===== config.mk =====
export PLATFORM = asap7
export DESIGN_NAME = vga_timing_gen
export DESIGN_NICKNAME = d
export VERILOG_FILES = /design/src/rtl/vga_timing_gen.sv
export SDC_FILE = /design/constraint.sdc
export NUM_CORES = 1
export LEC_CHECK = 0
export ABC_AREA = 1
export BUFFER_PORTS_ARGS = -buffer_cell BUFx2_ASAP7_75t_R
export CORE_UTILIZATION = 42
export CORNER = BC
export CTS_CLUSTER_SIZE = 30
export DETAILED_ROUTE_END_ITERATION = 6
export MAX_ROUTING_LAYER = M5
export PLACE_DENSITY = 0.6
export SLEW_MARGIN = 40
export SYNTH_ARGS = -nofsm -noshare
export SYNTH_HDL_FRONTEND = slang
export SYNTH_SLANG_ARGS = --single-unit

===== constraint.sdc =====
# times in ps, capacitances in fF
create_clock -name clk -period 360 [get_ports clk]
set_input_delay 18 -clock clk [delete_from_list [all_inputs] [get_ports clk]]
set_output_delay 18 -clock clk [all_outputs]
set_load 1 [all_outputs]

===== src/rtl/vga_timing_gen.sv =====
`default_nettype none
// ============================================================================
// Module   : vga_timing_gen
// Brief    : Parametrised VGA raster timing generator with test-pattern source
// Revision : 1.0
// ============================================================================
module vga_timing_gen #(
   parameter int H_VISIBLE = 640,
   parameter int H_FRONT   = 16,
   parameter int H_PULSE   = 96,
   parameter int H_BACK    = 48,
   parameter int V_VISIBLE = 480,
   parameter int V_FRONT   = 10,
   parameter int V_PULSE   = 2,
   parameter int V_BACK    = 33,
   parameter int HSYNC_POL = 0,
   parameter int VSYNC_POL = 0,
   parameter int CB        = 2,
   localparam int H_TOTAL  = H_VISIBLE + H_FRONT + H_PULSE + H_BACK,
   localparam int V_TOTAL  = V_VISIBLE + V_FRONT + V_PULSE + V_BACK,
   localparam int XW       = $clog2(H_TOTAL),
   localparam int YW       = $clog2(V_TOTAL),
   localparam int BAR_W    = H_VISIBLE / 8
) (
   input  logic          clk,
   input  logic          rst,
   input  logic          en,
   input  logic [1:0]    mode,
   output logic          hsync,
   output logic          vsync,
   output logic          de,
   output logic [XW-1:0] x,
   output logic [YW-1:0] y,
   output logic          line_start,
   output logic          frame_start,
   output logic [CB-1:0] vga_r,
   output logic [CB-1:0] vga_g,
   output logic [CB-1:0] vga_b
);

   localparam logic [XW-1:0] H_LAST   = XW'(H_TOTAL - 1);
   localparam logic [XW-1:0] H_VIS_C  = XW'(H_VISIBLE);
   localparam logic [XW-1:0] HS_START = XW'(H_VISIBLE + H_FRONT);
   localparam logic [XW:0]   HS_END   = (XW+1)'(H_VISIBLE + H_FRONT + H_PULSE);
   localparam logic [XW-1:0] BAR_LAST = XW'(BAR_W - 1);
   localparam logic [YW-1:0] V_LAST   = YW'(V_TOTAL - 1);
   localparam logic [YW-1:0] V_VIS_C  = YW'(V_VISIBLE);
   localparam logic [YW-1:0] VS_START = YW'(V_VISIBLE + V_FRONT);
   localparam logic [YW:0]   VS_END   = (YW+1)'(V_VISIBLE + V_FRONT + V_PULSE);
   localparam logic          HS_LVL   = HSYNC_POL[0];
   localparam logic          VS_LVL   = VSYNC_POL[0];

   logic [XW-1:0] hc;
   logic [YW-1:0] vc;
   logic [1:0]    mode_q;
   logic [7:0]    frame_cnt;
   logic [XW-1:0] bar_px;
   logic [2:0]    bar_idx;

   logic          h_wrap;
   logic          v_wrap;
   logic          at_origin;
   logic          hs_act;
   logic          vs_act;
   logic          vis;
   logic [1:0]    cur_mode;
   logic [CB-1:0] hc_sh;
   logic [CB-1:0] vc_sh;
   logic [CB-1:0] pat_r;
   logic [CB-1:0] pat_g;
   logic [CB-1:0] pat_b;

   assign h_wrap    = (hc == H_LAST);
   assign v_wrap    = (vc == V_LAST);
   assign at_origin = (hc == '0) && (vc == '0);
   assign hs_act    = (hc >= HS_START) && ({1'b0, hc} < HS_END);
   assign vs_act    = (vc >= VS_START) && ({1'b0, vc} < VS_END);
   assign vis       = (hc < H_VIS_C) && (vc < V_VIS_C);
   // The frame-start pixel already uses the mode being latched, so a new frame is uniform.
   assign cur_mode  = at_origin ? mode : mode_q;
   // Zero-extended so narrow rasters still yield defined upper counter bits.
   assign hc_sh     = CB'({{(CB+6){1'b0}}, hc} >> 5);
   assign vc_sh     = CB'({{(CB+6){1'b0}}, vc} >> 5);

   always_comb begin
      pat_r = '0;
      pat_g = '0;
      pat_b = '0;
      case (cur_mode)
         2'd0: pat_b = '1;
         2'd1: begin
            pat_r = {CB{bar_idx[2]}};
            pat_g = {CB{bar_idx[1]}};
            pat_b = {CB{bar_idx[0]}};
         end
         2'd2: begin
            pat_r = {CB{hc_sh[0] ^ vc_sh[0]}};
            pat_g = {CB{hc_sh[0] ^ vc_sh[0]}};
            pat_b = {CB{hc_sh[0] ^ vc_sh[0]}};
         end
         default: begin
            pat_r = frame_cnt[7 -: CB];
            pat_g = vc_sh;
            pat_b = hc_sh;
         end
      endcase
   end

   always_ff @(posedge clk) begin
      if (rst) begin
         hc        <= '0;
         vc        <= '0;
         mode_q    <= 2'd0;
         frame_cnt <= 8'd0;
         bar_px    <= '0;
         bar_idx   <= 3'd0;
      end else if (en) begin
         if (at_origin) begin
            mode_q <= mode;
         end
         if (h_wrap) begin
            hc      <= '0;
            bar_px  <= '0;
            bar_idx <= 3'd0;
            if (v_wrap) begin
               vc        <= '0;
               frame_cnt <= frame_cnt + 8'd1;
            end else begin
               vc <= vc + YW'(1);
            end
         end else begin
            hc <= hc + XW'(1);
            // Bar index saturates so any remainder pixels stay in the last bar.
            if (bar_px == BAR_LAST) begin
               bar_px <= '0;
               if (bar_idx != 3'd7) begin
                  bar_idx <= bar_idx + 3'd1;
               end
            end else begin
               bar_px <= bar_px + XW'(1);
            end
         end
      end
   end

   always_ff @(posedge clk) begin
      if (rst) begin
         hsync       <= ~HS_LVL;
         vsync       <= ~VS_LVL;
         de          <= 1'b0;
         x           <= '0;
         y           <= '0;
         line_start  <= 1'b0;
         frame_start <= 1'b0;
         vga_r       <= '0;
         vga_g       <= '0;
         vga_b       <= '0;
      end else begin
         hsync       <= (en && hs_act) ? HS_LVL : ~HS_LVL;
         vsync       <= (en && vs_act) ? VS_LVL : ~VS_LVL;
         de          <= en && vis;
         x           <= hc;
         y           <= vc;
         line_start  <= en && (hc == '0);
         frame_start <= en && at_origin;
         vga_r       <= (en && vis) ? pat_r : '0;
         vga_g       <= (en && vis) ? pat_g : '0;
         vga_b       <= (en && vis) ? pat_b : '0;
      end
   end

endmodule
`default_nettype wire


==> impl_summary.log, run 1 <==
[metrics] delay-heaviest family, CP: simple AND/OR/NAND/NOR gates
[metrics] post-synthesis instance area: 54.8 um2
[metrics] horizontal die dimension: 13.4 um
[metrics] WP data required: 395 ps
[metrics] NumNets Final: 474
[metrics] number of nets still failing antenna checks after routing: 0
[metrics] Clock Sinks: 74
[metrics] total of warnings raised by yosys: 1
[metrics] wire length of the first global-routing pass: 1.49 mm
[metrics] Int Pwr: 504 uW
[metrics] global placer's final weighted congestion: 0.573
[metrics] endpoint type of the worst setup path: register
[metrics] Seq/Total Area, Yosys: 0.394
[metrics] Worst EP arrival: 265 ps
[metrics] Via Count: 3,333
[metrics] Area Overhead vs Synth: 11.0%
[metrics] post-route setup slack: 130 ps
[metrics] number of distinct library cells after synthesis: 34
[metrics] most frequent standard cell in the layout excluding fill and tap cells: INVx1_ASAP7_75t_R
[metrics] WL final: 893 um
[metrics] ratio of cells with drive above 1 in the final layout: 0.253
[metrics] total nets after synthesis: 444
[metrics] row count: 42
[metrics] path class of the lowest-slack min-delay path: in -> reg
[metrics] Period minus WS final: 230 ps
[metrics] kind of start point of the critical path: register
[metrics] number of iterations in the first detailed-routing pass: 2
[metrics] total congestion overflow after global routing: 0
[metrics] drt drc: 0
[metrics] top area cells in the synthesized netlist: DFFHQNx1_ASAP7_75t_R (39%), NOR2x1_ASAP7_75t_R (10%), INVx1_ASAP7_75t_R (6.1%)
[metrics] Post-Route Setup TNS: 0 ps
[metrics] Worst Hold Path Cells: 3
[metrics] Net Sw Power: 152 uW
[metrics] count of filler cells inserted in the layout: 676
[metrics] logic depth of the worst register-to-register path: 6
[metrics] clock tree from TritonCTS: done
[metrics] largest fanout of any net on the critical path: 9
[metrics] worst slew margin relative to its limit: 0.636
[metrics] level count of the clock H-tree: 3
[metrics] count of boundary I/O pins: 36
[metrics] root buffer cell: BUFx4_ASAP7_75t_R
[metrics] number of CTS-inserted buffers: 9
[metrics] area fraction of the dominant cell type after synthesis: 0.394
[metrics] post-detailed-route via-to-cell ratio: 5.97
[metrics] Reg2Reg Setup Slack: 130 ps
[metrics] Initial Util: 0.424
[metrics] f_max: 4360 MHz
[metrics] sequential share of power: 0.485
[metrics] sequence of cells on the critical path: OR4x1, NOR2x2, AND3x1, NAND2x1, OA21x2, NOR3x1
[metrics] cell with the largest stage delay on the worst path: DFFHQNx1_ASAP7_75t_R
[metrics] total power per unit cell area: 10,800 mW/mm2
[metrics] Crit Path Class: reg -> reg
[metrics] placed cells: 541
[metrics] synthesis-stage register bit count: 74
[metrics] Final period util: 0.638
[metrics] Min Hold Slack: 2.83 ps
[metrics] Final setup viols: 0
[metrics] RSZ-0062 raised after global routing: no
[metrics] per-cell routed wire length: 1.60 um
[metrics] Clock power frac: 0.448
[metrics] number of instances in the synthesized netlist: 439
[metrics] Mean Syn Cell Area: 0.125 um2
[metrics] highest-count cells in the layout ignoring fill and taps: INVx1_ASAP7_75t_R (76), DFFHQNx1_ASAP7_75t_R (74), NOR2x1_ASAP7_75t_R (65)
[metrics] number of non-filler instances in the completed layout: 558
[metrics] P_leak: 37.0 nW
[metrics] pin count of the biggest net entering global routing: 39
[metrics] worst clock skew: 3.09 ps
[metrics] hold wc startpoint: mode[0]
[metrics] total routing resource utilization after global routing: 0.0859
[metrics] number of antenna cells inserted: 0
[metrics] full die area: 180 um2
[metrics] run status: finished clean
[metrics] WP buf/inv: 0
[metrics] DP Wirelength: 662 um
[metrics] core area: 129 um2
[metrics] destination of the worst hold path: mode_q[0]$_SDFFE_PP0P_
[metrics] total number of cells along the worst setup path: 6
[metrics] DRT iter0 DRCs: 59
[metrics] final hold vios: 0
[metrics] post-synth top area cell: DFFHQNx1_ASAP7_75t_R
[metrics] CTS clock-pin slew for the worst setup and hold paths: 19 ps
[metrics] Max Root-Sink Buffers: 2
[metrics] height of the die: 13.4 um
[metrics] Max rail drop VDD: 0.00464 V
[metrics] count of port buffers added during placement: 35
[metrics] minimum setup slack after placement: 129 ps
[metrics] total power: 656 uW
[metrics] Comb pwr share: 0.067
[metrics] max-cap violation count: 0
[metrics] number of pins exceeding their max-slew limit in the final report: 0
[metrics] switching part of the total: 0.232
[metrics] vias in the first global route: 3,203
[metrics] setup bufs post-CTS: 0
[metrics] R2R Path Start: hc[0]$_SDFFE_PP0P_
[metrics] Slowest Stage Delay on Critical Path: 57 ps
[metrics] capture instance of the worst register-to-register path: frame_cnt[1]$_SDFFE_PP0P_
[metrics] Slew @ Worst Pin: 116 ps
[metrics] clock network latency to the later pin of the worst-skew pair: 49 ps
-- stage by stage --
stage | instance area, um2 | utilization
global route | 60.9 | 0.471
finish | 60.9 | 0.471
CTS | 60.9 | 0.471
detailed placement | 58.3 | 0.451
floorplan | 54.8 | -
global placement | 58.3 | 0.451
-- how the worst max path moves through the flow --
stage | from | to | slack, ps
global route | hc[0]$_SDFFE_PP0P_ | frame_cnt[1]$_SDFFE_PP0P_ | 123
finish | hc[0]$_SDFFE_PP0P_ | frame_cnt[1]$_SDFFE_PP0P_ | 130
detailed placement | hc[0]$_SDFFE_PP0P_ | bar_px[2]$_SDFFE_PP0P_ | 129
floorplan | hc[5]$_SDFFE_PP0P_ | vga_g[0]$_SDFF_PP0_ | 161
global placement | hc[0]$_SDFFE_PP0P_ | vc[6]$_SDFFE_PP0P_ | 131
CTS | hc[0]$_SDFFE_PP0P_ | vc[6]$_SDFFE_PP0P_ | 129
-- logic make-up (layout without fill, tap and decap cells) --
family                    count (synthesis)  count (layout)  share of synthesized area
and+or+nand+nor                         188             188                      0.339
buffers and inverters                    99             134                     0.0963
xor gates and xnor gates                 13              13                     0.0380
DFF                                      74              74                      0.394
AOI/OAI and AO/OA                        65              65                      0.133
-- Yosys cell counts (all sizes together) --
| cell type | number |
|---|---|
| AND2 | 13 |
| AND3 | 27 |
| AND4 | 8 |
| AND5 | 1 |
| AO21 | 10 |
| AOI21 | 19 |
| AOI211 | 3 |
| AOI22 | 1 |
| BUF | 19 |
| DFFHQN | 74 |
| INV | 80 |
| NAND2 | 37 |
| NAND3 | 6 |
| NOR2 | 75 |
| NOR3 | 3 |
| OA21 | 15 |
| OA211 | 1 |
| OA22 | 1 |
| OAI21 | 15 |
| OR2 | 4 |
| OR3 | 6 |
| OR4 | 4 |
| OR5 | 4 |
| XNOR2 | 1 |
| XOR2 | 12 |
-- power groups by stage --
| stage | sequential [mW] | clock (mW) | combinational [mW] |
|---|---|---|---|
| 2_1_floorplan | 0.328 | 0 | 0.0410 |
| 3_3_place_gp | 0.330 | 0 | 0.0438 |
| 3_5_place_dp | 0.330 | 0 | 0.0439 |
| 4_1_cts | 0.318 | 0.299 | 0.0443 |
| 5_1_grt | 0.318 | 0.308 | 0.0463 |
| 6_report | 0.318 | 0.294 | 0.0438 |
-- state kept, by name, indices dropped and copies added, names as in the netlist, 2 cells and up --
register and cells:
y 10, vga_b 2, frame_cnt 8, mode_q 2, bar_px 10, x 10, vc 10, bar_idx 3
vga_r 2, hc 10, vga_g 2
-- routing by layer --
metal,vias to the layer above,GRT usage,wire length (um)
M7,-,-,0
M4,29,0.0288,53
M6,0,-,0
M2,1784,0.152,402
M5,0,0.0258,31
M3,87,0.118,405
M1,1433,-,-
-- area by class of cell --
class                           instances  area, um2  share of cell area
Clock inverter                          3      0.248             0.00407
Multi-Input combinational cell        266       28.0               0.460
Inverter                               80       3.57              0.0587
Tap cell                               84       2.45              0.0402
Clock buffer                           13       2.26              0.0371
Timing Repair Buffer                   38       2.80              0.0460
Sequential cell                        74       21.6               0.354
-- what timing repair did --
item / 4_1_cts / 5_1_grt
hold endpoints to repair: 1 / 0
resized for setup: 0 / 0
hold buffers: 1 / 0
-- worst min-delay path, cell delays in order --
cell and delay, ps:
BUFx2_ASAP7_75t_R 13, OAI21x1_ASAP7_75t_R 24, AOI21x1_ASAP7_75t_R 8
Note: power is estimated with default switching activity, not from simulation.
==> run 2: changes to the inputs <==
Settings changed: PLACE_DENSITY 0.6 to 0.63.
Clock period 360 ps to 190 ps, I/O delays scaled along.
==> impl_summary.log, run 2 (same netlist as run 1, synthesis figures left out) <==
[metrics] Final period util: 1.04
[metrics] Post-Route Setup TNS: -35.9 ps
[metrics] Clock power frac: 0.424
[metrics] CTS clock-pin slew for the worst setup and hold paths: 18 ps
[metrics] number of CTS-inserted buffers: 9
[metrics] switching part of the total: 0.227
[metrics] sequential share of power: 0.483
[metrics] Initial Util: 0.424
[metrics] run status: complete, but fails checks
[metrics] number of antenna cells inserted: 0
[metrics] f_max: 5080 MHz
[metrics] highest-count cells in the layout ignoring fill and taps: INVx1_ASAP7_75t_R (76), BUFx3_ASAP7_75t_R (76), DFFHQNx1_ASAP7_75t_R (67)
[metrics] worst slew margin relative to its limit: 0.820
[metrics] capture instance of the worst register-to-register path: vga_g[0]$_SDFF_PP0_
[metrics] ratio of cells with drive above 1 in the final layout: 0.396
[metrics] Max Root-Sink Buffers: 2
[metrics] post-route setup slack: -6.84 ps
[metrics] full die area: 180 um2
[metrics] launch point of the worst path: hc[5]$_SDFFE_PP0P_
[metrics] count of port buffers added during placement: 35
[metrics] pin count of the biggest net entering global routing: 21
[metrics] global placer's final weighted congestion: 0.578
[metrics] RSZ-0062 raised after global routing: yes
[metrics] post-detailed-route via-to-cell ratio: 5.70
[metrics] Comb pwr share: 0.093
[metrics] DP Wirelength: 744 um
[metrics] area taken by flip-flops and latches: 21.7 um2
[metrics] root buffer cell: BUFx4_ASAP7_75t_R
[metrics] height of the die: 13.4 um
[metrics] max-cap violation count: 0
[metrics] total power per unit cell area: 17,900 mW/mm2
[metrics] Area Overhead vs Synth: 26.7%
[metrics] count of filler cells inserted in the layout: 666
[metrics] kind of start point of the critical path: register
[metrics] path class of the lowest-slack min-delay path: in -> reg
[metrics] logic depth of the worst register-to-register path: 11
[metrics] per-cell routed wire length: 1.47 um
[metrics] drt drc: 0
[metrics] number of iterations in the first detailed-routing pass: 3
[metrics] endpoint type of the worst setup path: register
[metrics] count of boundary I/O pins: 36
[metrics] WP data required: 230 ps
[metrics] wire length of the first global-routing pass: 1.62 mm
[metrics] Max rail drop VDD: 0.00848 V
[metrics] Slew @ Worst Pin: 57.7 ps
[metrics] Via Count: 3,677
[metrics] WL final: 951 um
[metrics] row count: 42
[metrics] failing checks: setup timing
[metrics] total congestion overflow after global routing: 0
[metrics] Worst EP arrival: 236 ps
[metrics] vias in the first global route: 3,620
[metrics] final hold vios: 0
[metrics] area occupied by multi-input gates: 28.6 um2
[metrics] Period minus WS final: 197 ps
[metrics] minimum setup slack after placement: -15.6 ps
[metrics] R2R Path Start: hc[5]$_SDFFE_PP0P_
[metrics] core area: 129 um2
[metrics] Reg2Reg Setup Slack: -7 ps
[metrics] Int Pwr: 963 uW
[metrics] Min Hold Slack: 2.17 ps
[metrics] horizontal die dimension: 13.4 um
[metrics] Crit Path Class: reg -> reg
[metrics] number of nets still failing antenna checks after routing: 0
[metrics] Clock Sinks: 74
[metrics] clock tree from TritonCTS: done
[metrics] total routing resource utilization after global routing: 0.0926
[metrics] clock network latency to the later pin of the worst-skew pair: 48 ps
[metrics] P_leak: 48.6 nW
[metrics] largest fanout of any net on the critical path: 4
[metrics] Net Sw Power: 282 uW
[metrics] worst clock skew: 3.37 ps
[metrics] DRT iter0 DRCs: 47
[metrics] number of pins exceeding their max-slew limit in the final report: 0
[metrics] level count of the clock H-tree: 3
[metrics] NumNets Final: 561
[metrics] Final setup viols: 9
[metrics] endpoint of the worst setup timing path: vga_g[0]$_SDFF_PP0_
-- run 2: worst min-delay path by stage --
| stage | endpoint | cells after the start | startpoint |
|---|---|---|---|
| 2_1_floorplan | line_start$_SDFF_PP0_ | 3 | rst |
| 3_3_place_gp | vc[3]$_SDFFE_PP0P_ | 2 | rst |
| 3_5_place_dp | vc[3]$_SDFFE_PP0P_ | 2 | rst |
| 4_1_cts | vga_b[0]$_SDFF_PP0_ | 6 | mode[0] |
| 5_1_grt | vga_b[0]$_SDFF_PP0_ | 6 | mode[0] |
| 6_report | vga_b[0]$_SDFF_PP0_ | 6 | mode[0] |
-- run 2: final cells by class --
type / count / share of cell area
multi-input cells: 266 / 0.412
flip-flops and latches: 74 / 0.312
repair buffers: 125 / 0.155
inverters: 80 / 0.0516
well taps: 84 / 0.0353
clock buffers: 15 / 0.0330
clock inverters: 1 / 0.00105
-- run 2: power groups by stage --
stage	Clock (mW)	Combinational [mW]	Sequential, mW
floorplan	0	0.0800	0.621
global placement	0	0.105	0.624
detailed placement	0	0.106	0.624
CTS	0.535	0.115	0.602
global route	0.551	0.121	0.601
finish	0.527	0.116	0.601
-- run 2: what timing repair did --
action                                  4_1_cts  5_1_grt
hold buffers                                  6        0
pin swaps                                     5       10
setup buffers                                 3        8
endpoints found under the hold margin         8        0
endpoints found under the setup margin       18       24
gates resized for setup                       4        8
-- run 2: per-layer routing --
layer | track usage | vias up | wire length, um
M1 | - | 1605 | -
M2 | 0.149 | 1923 | 382
M3 | 0.147 | 115 | 487
M4 | 0.0255 | 34 | 52
M5 | 0.0237 | 0 | 28
M6 | - | 0 | 0
M7 | - | - | 0
-- run 2: stage by stage --
stage / area [um2] / utilization / std cells / power [mW]
finish: 69.5 / 0.538 / 645 / 1.24
global route: 69.5 / 0.538 / 645 / 1.27
CTS: 68.4 / 0.529 / 637 / 1.25
detailed placement: 65.1 / 0.504 / 612 / 0.730
global placement: 65.1 / 0.504 / 612 / 0.729
floorplan: 55.1 / - / 439 / 0.701
-- run 2: worst max-delay path, stage by stage, from the launching register on --
cell and delay, ps:
DFFHQNx2_ASAP7_75t_R 52, INVx2_ASAP7_75t_R 13, NOR2x2_ASAP7_75t_R 12, BUFx6f_ASAP7_75t_R 14, NAND3x2_ASAP7_75t_R 11, INVx2_ASAP7_75t_R 7
NAND2x1_ASAP7_75t_R 9, OAI21x1_ASAP7_75t_R 15, BUFx6f_ASAP7_75t_R 18, NOR3x1_ASAP7_75t_R 13, NOR2x2_ASAP7_75t_R 12, AOI21x1_ASAP7_75t_R 10
==> run 3: changes to the inputs <==
Settings changed: CORE_UTILIZATION 42 to 54, PLACE_DENSITY 0.63 to 0.77.
==> impl_summary.log, run 3 (same netlist as run 1, synthesis figures left out) <==
[metrics] run status: complete, but fails checks
[metrics] failing checks: setup timing
[metrics] worst slew margin relative to its limit: 0.759
[metrics] path class of the lowest-slack min-delay path: in -> reg
[metrics] cell seen most often among critical-path stages: NAND2x1_ASAP7_75t_R
[metrics] P_leak: 45.6 nW
[metrics] vias in the first global route: 3,561
[metrics] M3 usage in global routing: 0.172
[metrics] cell with the largest stage delay on the worst path: DFFHQNx1_ASAP7_75t_R
[metrics] Slew @ Worst Pin: 77.0 ps
[metrics] f_max: 5060 MHz
[metrics] M2 Wirelength: 335 um
[metrics] count of port buffers added during placement: 35
[metrics] Via Count: 3,676
[metrics] count of boundary I/O pins: 36
[metrics] row count: 37
[metrics] Max Root-Sink Buffers: 2
[metrics] sequence of cells on the critical path: NAND2x1, NOR2x1, NAND3x2, INVx2, NAND2x1, OAI21x1, BUFx6f, NOR3x1, NOR2x2, AOI21x1
[metrics] busiest grt layer: M3
[metrics] CTS clock-pin slew for the worst setup and hold paths: 28 ps
[metrics] M4 layer wire length in the routed design: 61 um
[metrics] total congestion overflow after global routing: 0
[metrics] number of antenna cells inserted: 0
[metrics] horizontal die dimension: 12.1 um
[metrics] WP data required: 228 ps
[metrics] Final period util: 1.04
[metrics] drt drc: 0
[metrics] number of CTS-inserted buffers: 9
[metrics] number of iterations in the first detailed-routing pass: 3
[metrics] post-route setup slack: -7.62 ps
[metrics] final core utilization: 0.667
[metrics] launch point of the worst path: hc[0]$_SDFFE_PP0P_
[metrics] wire length on M3: 470 um
[metrics] placed cells: 591
[metrics] global placer's final weighted congestion: 0.555
[metrics] number of nets still failing antenna checks after routing: 0
[metrics] clock network latency to the later pin of the worst-skew pair: 47 ps
[metrics] Area Overhead vs Synth: 22.0%
[metrics] DRT iter0 DRCs: 29
[metrics] Slowest Stage Delay on Critical Path: 51 ps
[metrics] WL final: 897 um
[metrics] Final setup viols: 8
[metrics] Initial Util: 0.546
[metrics] minimum setup slack after placement: -7.52 ps
[metrics] Period minus WS final: 198 ps
[metrics] core area: 100 um2
[metrics] Reg2Reg Setup Slack: -8 ps
[metrics] largest fanout of any net on the critical path: 4
[metrics] GR M2 Demand/Resource: 0.160
[metrics] NumNets Final: 544
[metrics] number of pins exceeding their max-slew limit in the final report: 0
[metrics] most frequent standard cell in the layout excluding fill and tap cells: INVx1_ASAP7_75t_R
[metrics] root buffer cell: BUFx2_ASAP7_75t_R
[metrics] worst clock skew: 4.00 ps
[metrics] ratio of cells with drive above 1 in the final layout: 0.373
[metrics] R2R Path Start: hc[0]$_SDFFE_PP0P_
[metrics] area taken by flip-flops and latches: 21.7 um2
[metrics] wire length of the first global-routing pass: 1.50 mm
[metrics] final hold vios: 0
[metrics] pin count of the biggest net entering global routing: 27
[metrics] total power per unit cell area: 16,400 mW/mm2
[metrics] Max rail drop VDD: 0.00542 V
[metrics] hold wc startpoint: mode[0]
[metrics] height of the die: 12.1 um
[metrics] area occupied by multi-input gates: 28.6 um2
[metrics] highest-count cells in the layout ignoring fill and taps: INVx1_ASAP7_75t_R (76), DFFHQNx1_ASAP7_75t_R (68), NOR2x1_ASAP7_75t_R (64)
[metrics] count of filler cells inserted in the layout: 511
[metrics] clock tree from TritonCTS: done
[metrics] Crit Path Class: reg -> reg
[metrics] Worst EP arrival: 236 ps
[metrics] M4 Track Usage GR: 0.0165
[metrics] post-route design area: 66.9 um2
[metrics] max-cap violation count: 0
[metrics] instance area after placement: 63.8 um2
[metrics] RSZ-0062 raised after global routing: yes
[metrics] endpoint type of the worst setup path: register
[metrics] number of non-filler instances in the completed layout: 618
[metrics] full die area: 146 um2
[metrics] per-cell routed wire length: 1.45 um
[metrics] level count of the clock H-tree: 3
[metrics] Min Hold Slack: 2.24 ps
[metrics] kind of start point of the critical path: register
[metrics] total routing resource utilization after global routing: 0.102
[metrics] post-detailed-route via-to-cell ratio: 5.95
[metrics] Clock Sinks: 74
[metrics] DP Wirelength: 716 um
-- run 3: changes by cell type in the layout (fill, tap and decap cells not counted), sizes merged --
cell	before	now
BUF	140	124
INV	81	80
-- run 3: routing by layer --
metal / vias up / share of wire
M7: - / 0
M6: 0 / 0
M5: 0 / 0.032
M4: 35 / 0.068
M3: 136 / 0.52
M2: 1934 / 0.37
M1: 1571 / -
-- run 3: worst paths after layout --
| check | end | depth (start not counted) |
|---|---|---|
| max | vga_g[0]$_SDFF_PP0_ | 10 |
| max reg2reg | vga_g[0]$_SDFF_PP0_ | 10 |
| min | vga_b[0]$_SDFF_PP0_ | 6 |
| min reg2reg | bar_px[1]$_SDFFE_PP0P_ | 2 |
-- run 3: cell type report --
cell class                      count  area share
Tap cell                           74      0.0323
Timing Repair Buffer              108       0.138
Multi-Input combinational cell    266       0.427
Inverter                           80      0.0536
Sequential cell                    74       0.324
Clock buffer                       16      0.0248
-- run 3: report_power, final --
part | switching, mW | internal, mW | leakage [nW]
registers | 0.00558 | 0.594 | 12.4
clock network | 0.202 | 0.190 | 1.24
logic | 0.0634 | 0.0461 | 32.0
total | 0.271 | 0.830 | 45.6
-- run 3: worst max-delay path: cells and delay by family, from the launching register on --
family                 cells  cell delay (ps)
AOI/OAI and AO/OA          2               25
buffers and inverters      2               25
DFF                        1               51
and+or+nand+nor            6               85
-- run 3: stage by stage --
step / setup TNS [ps] / power, mW
floorplan: -44.5 / 0.701
finish: -50.2 / 1.10
detailed placement: -57.2 / 0.728
global placement: -22.4 / 0.727
global route: -134 / 1.13
CTS: -23.2 / 1.10
-- run 3: timing repair --
item / CTS / global route
resized for setup: 2 / 10
hold buffers: 7 / 0
pin swaps: 5 / 8
hold endpoints to repair: 13 / 0
gates cloned: 0 / 0
setup buffers: 2 / 3
endpoints found under the setup margin: 12 / 30
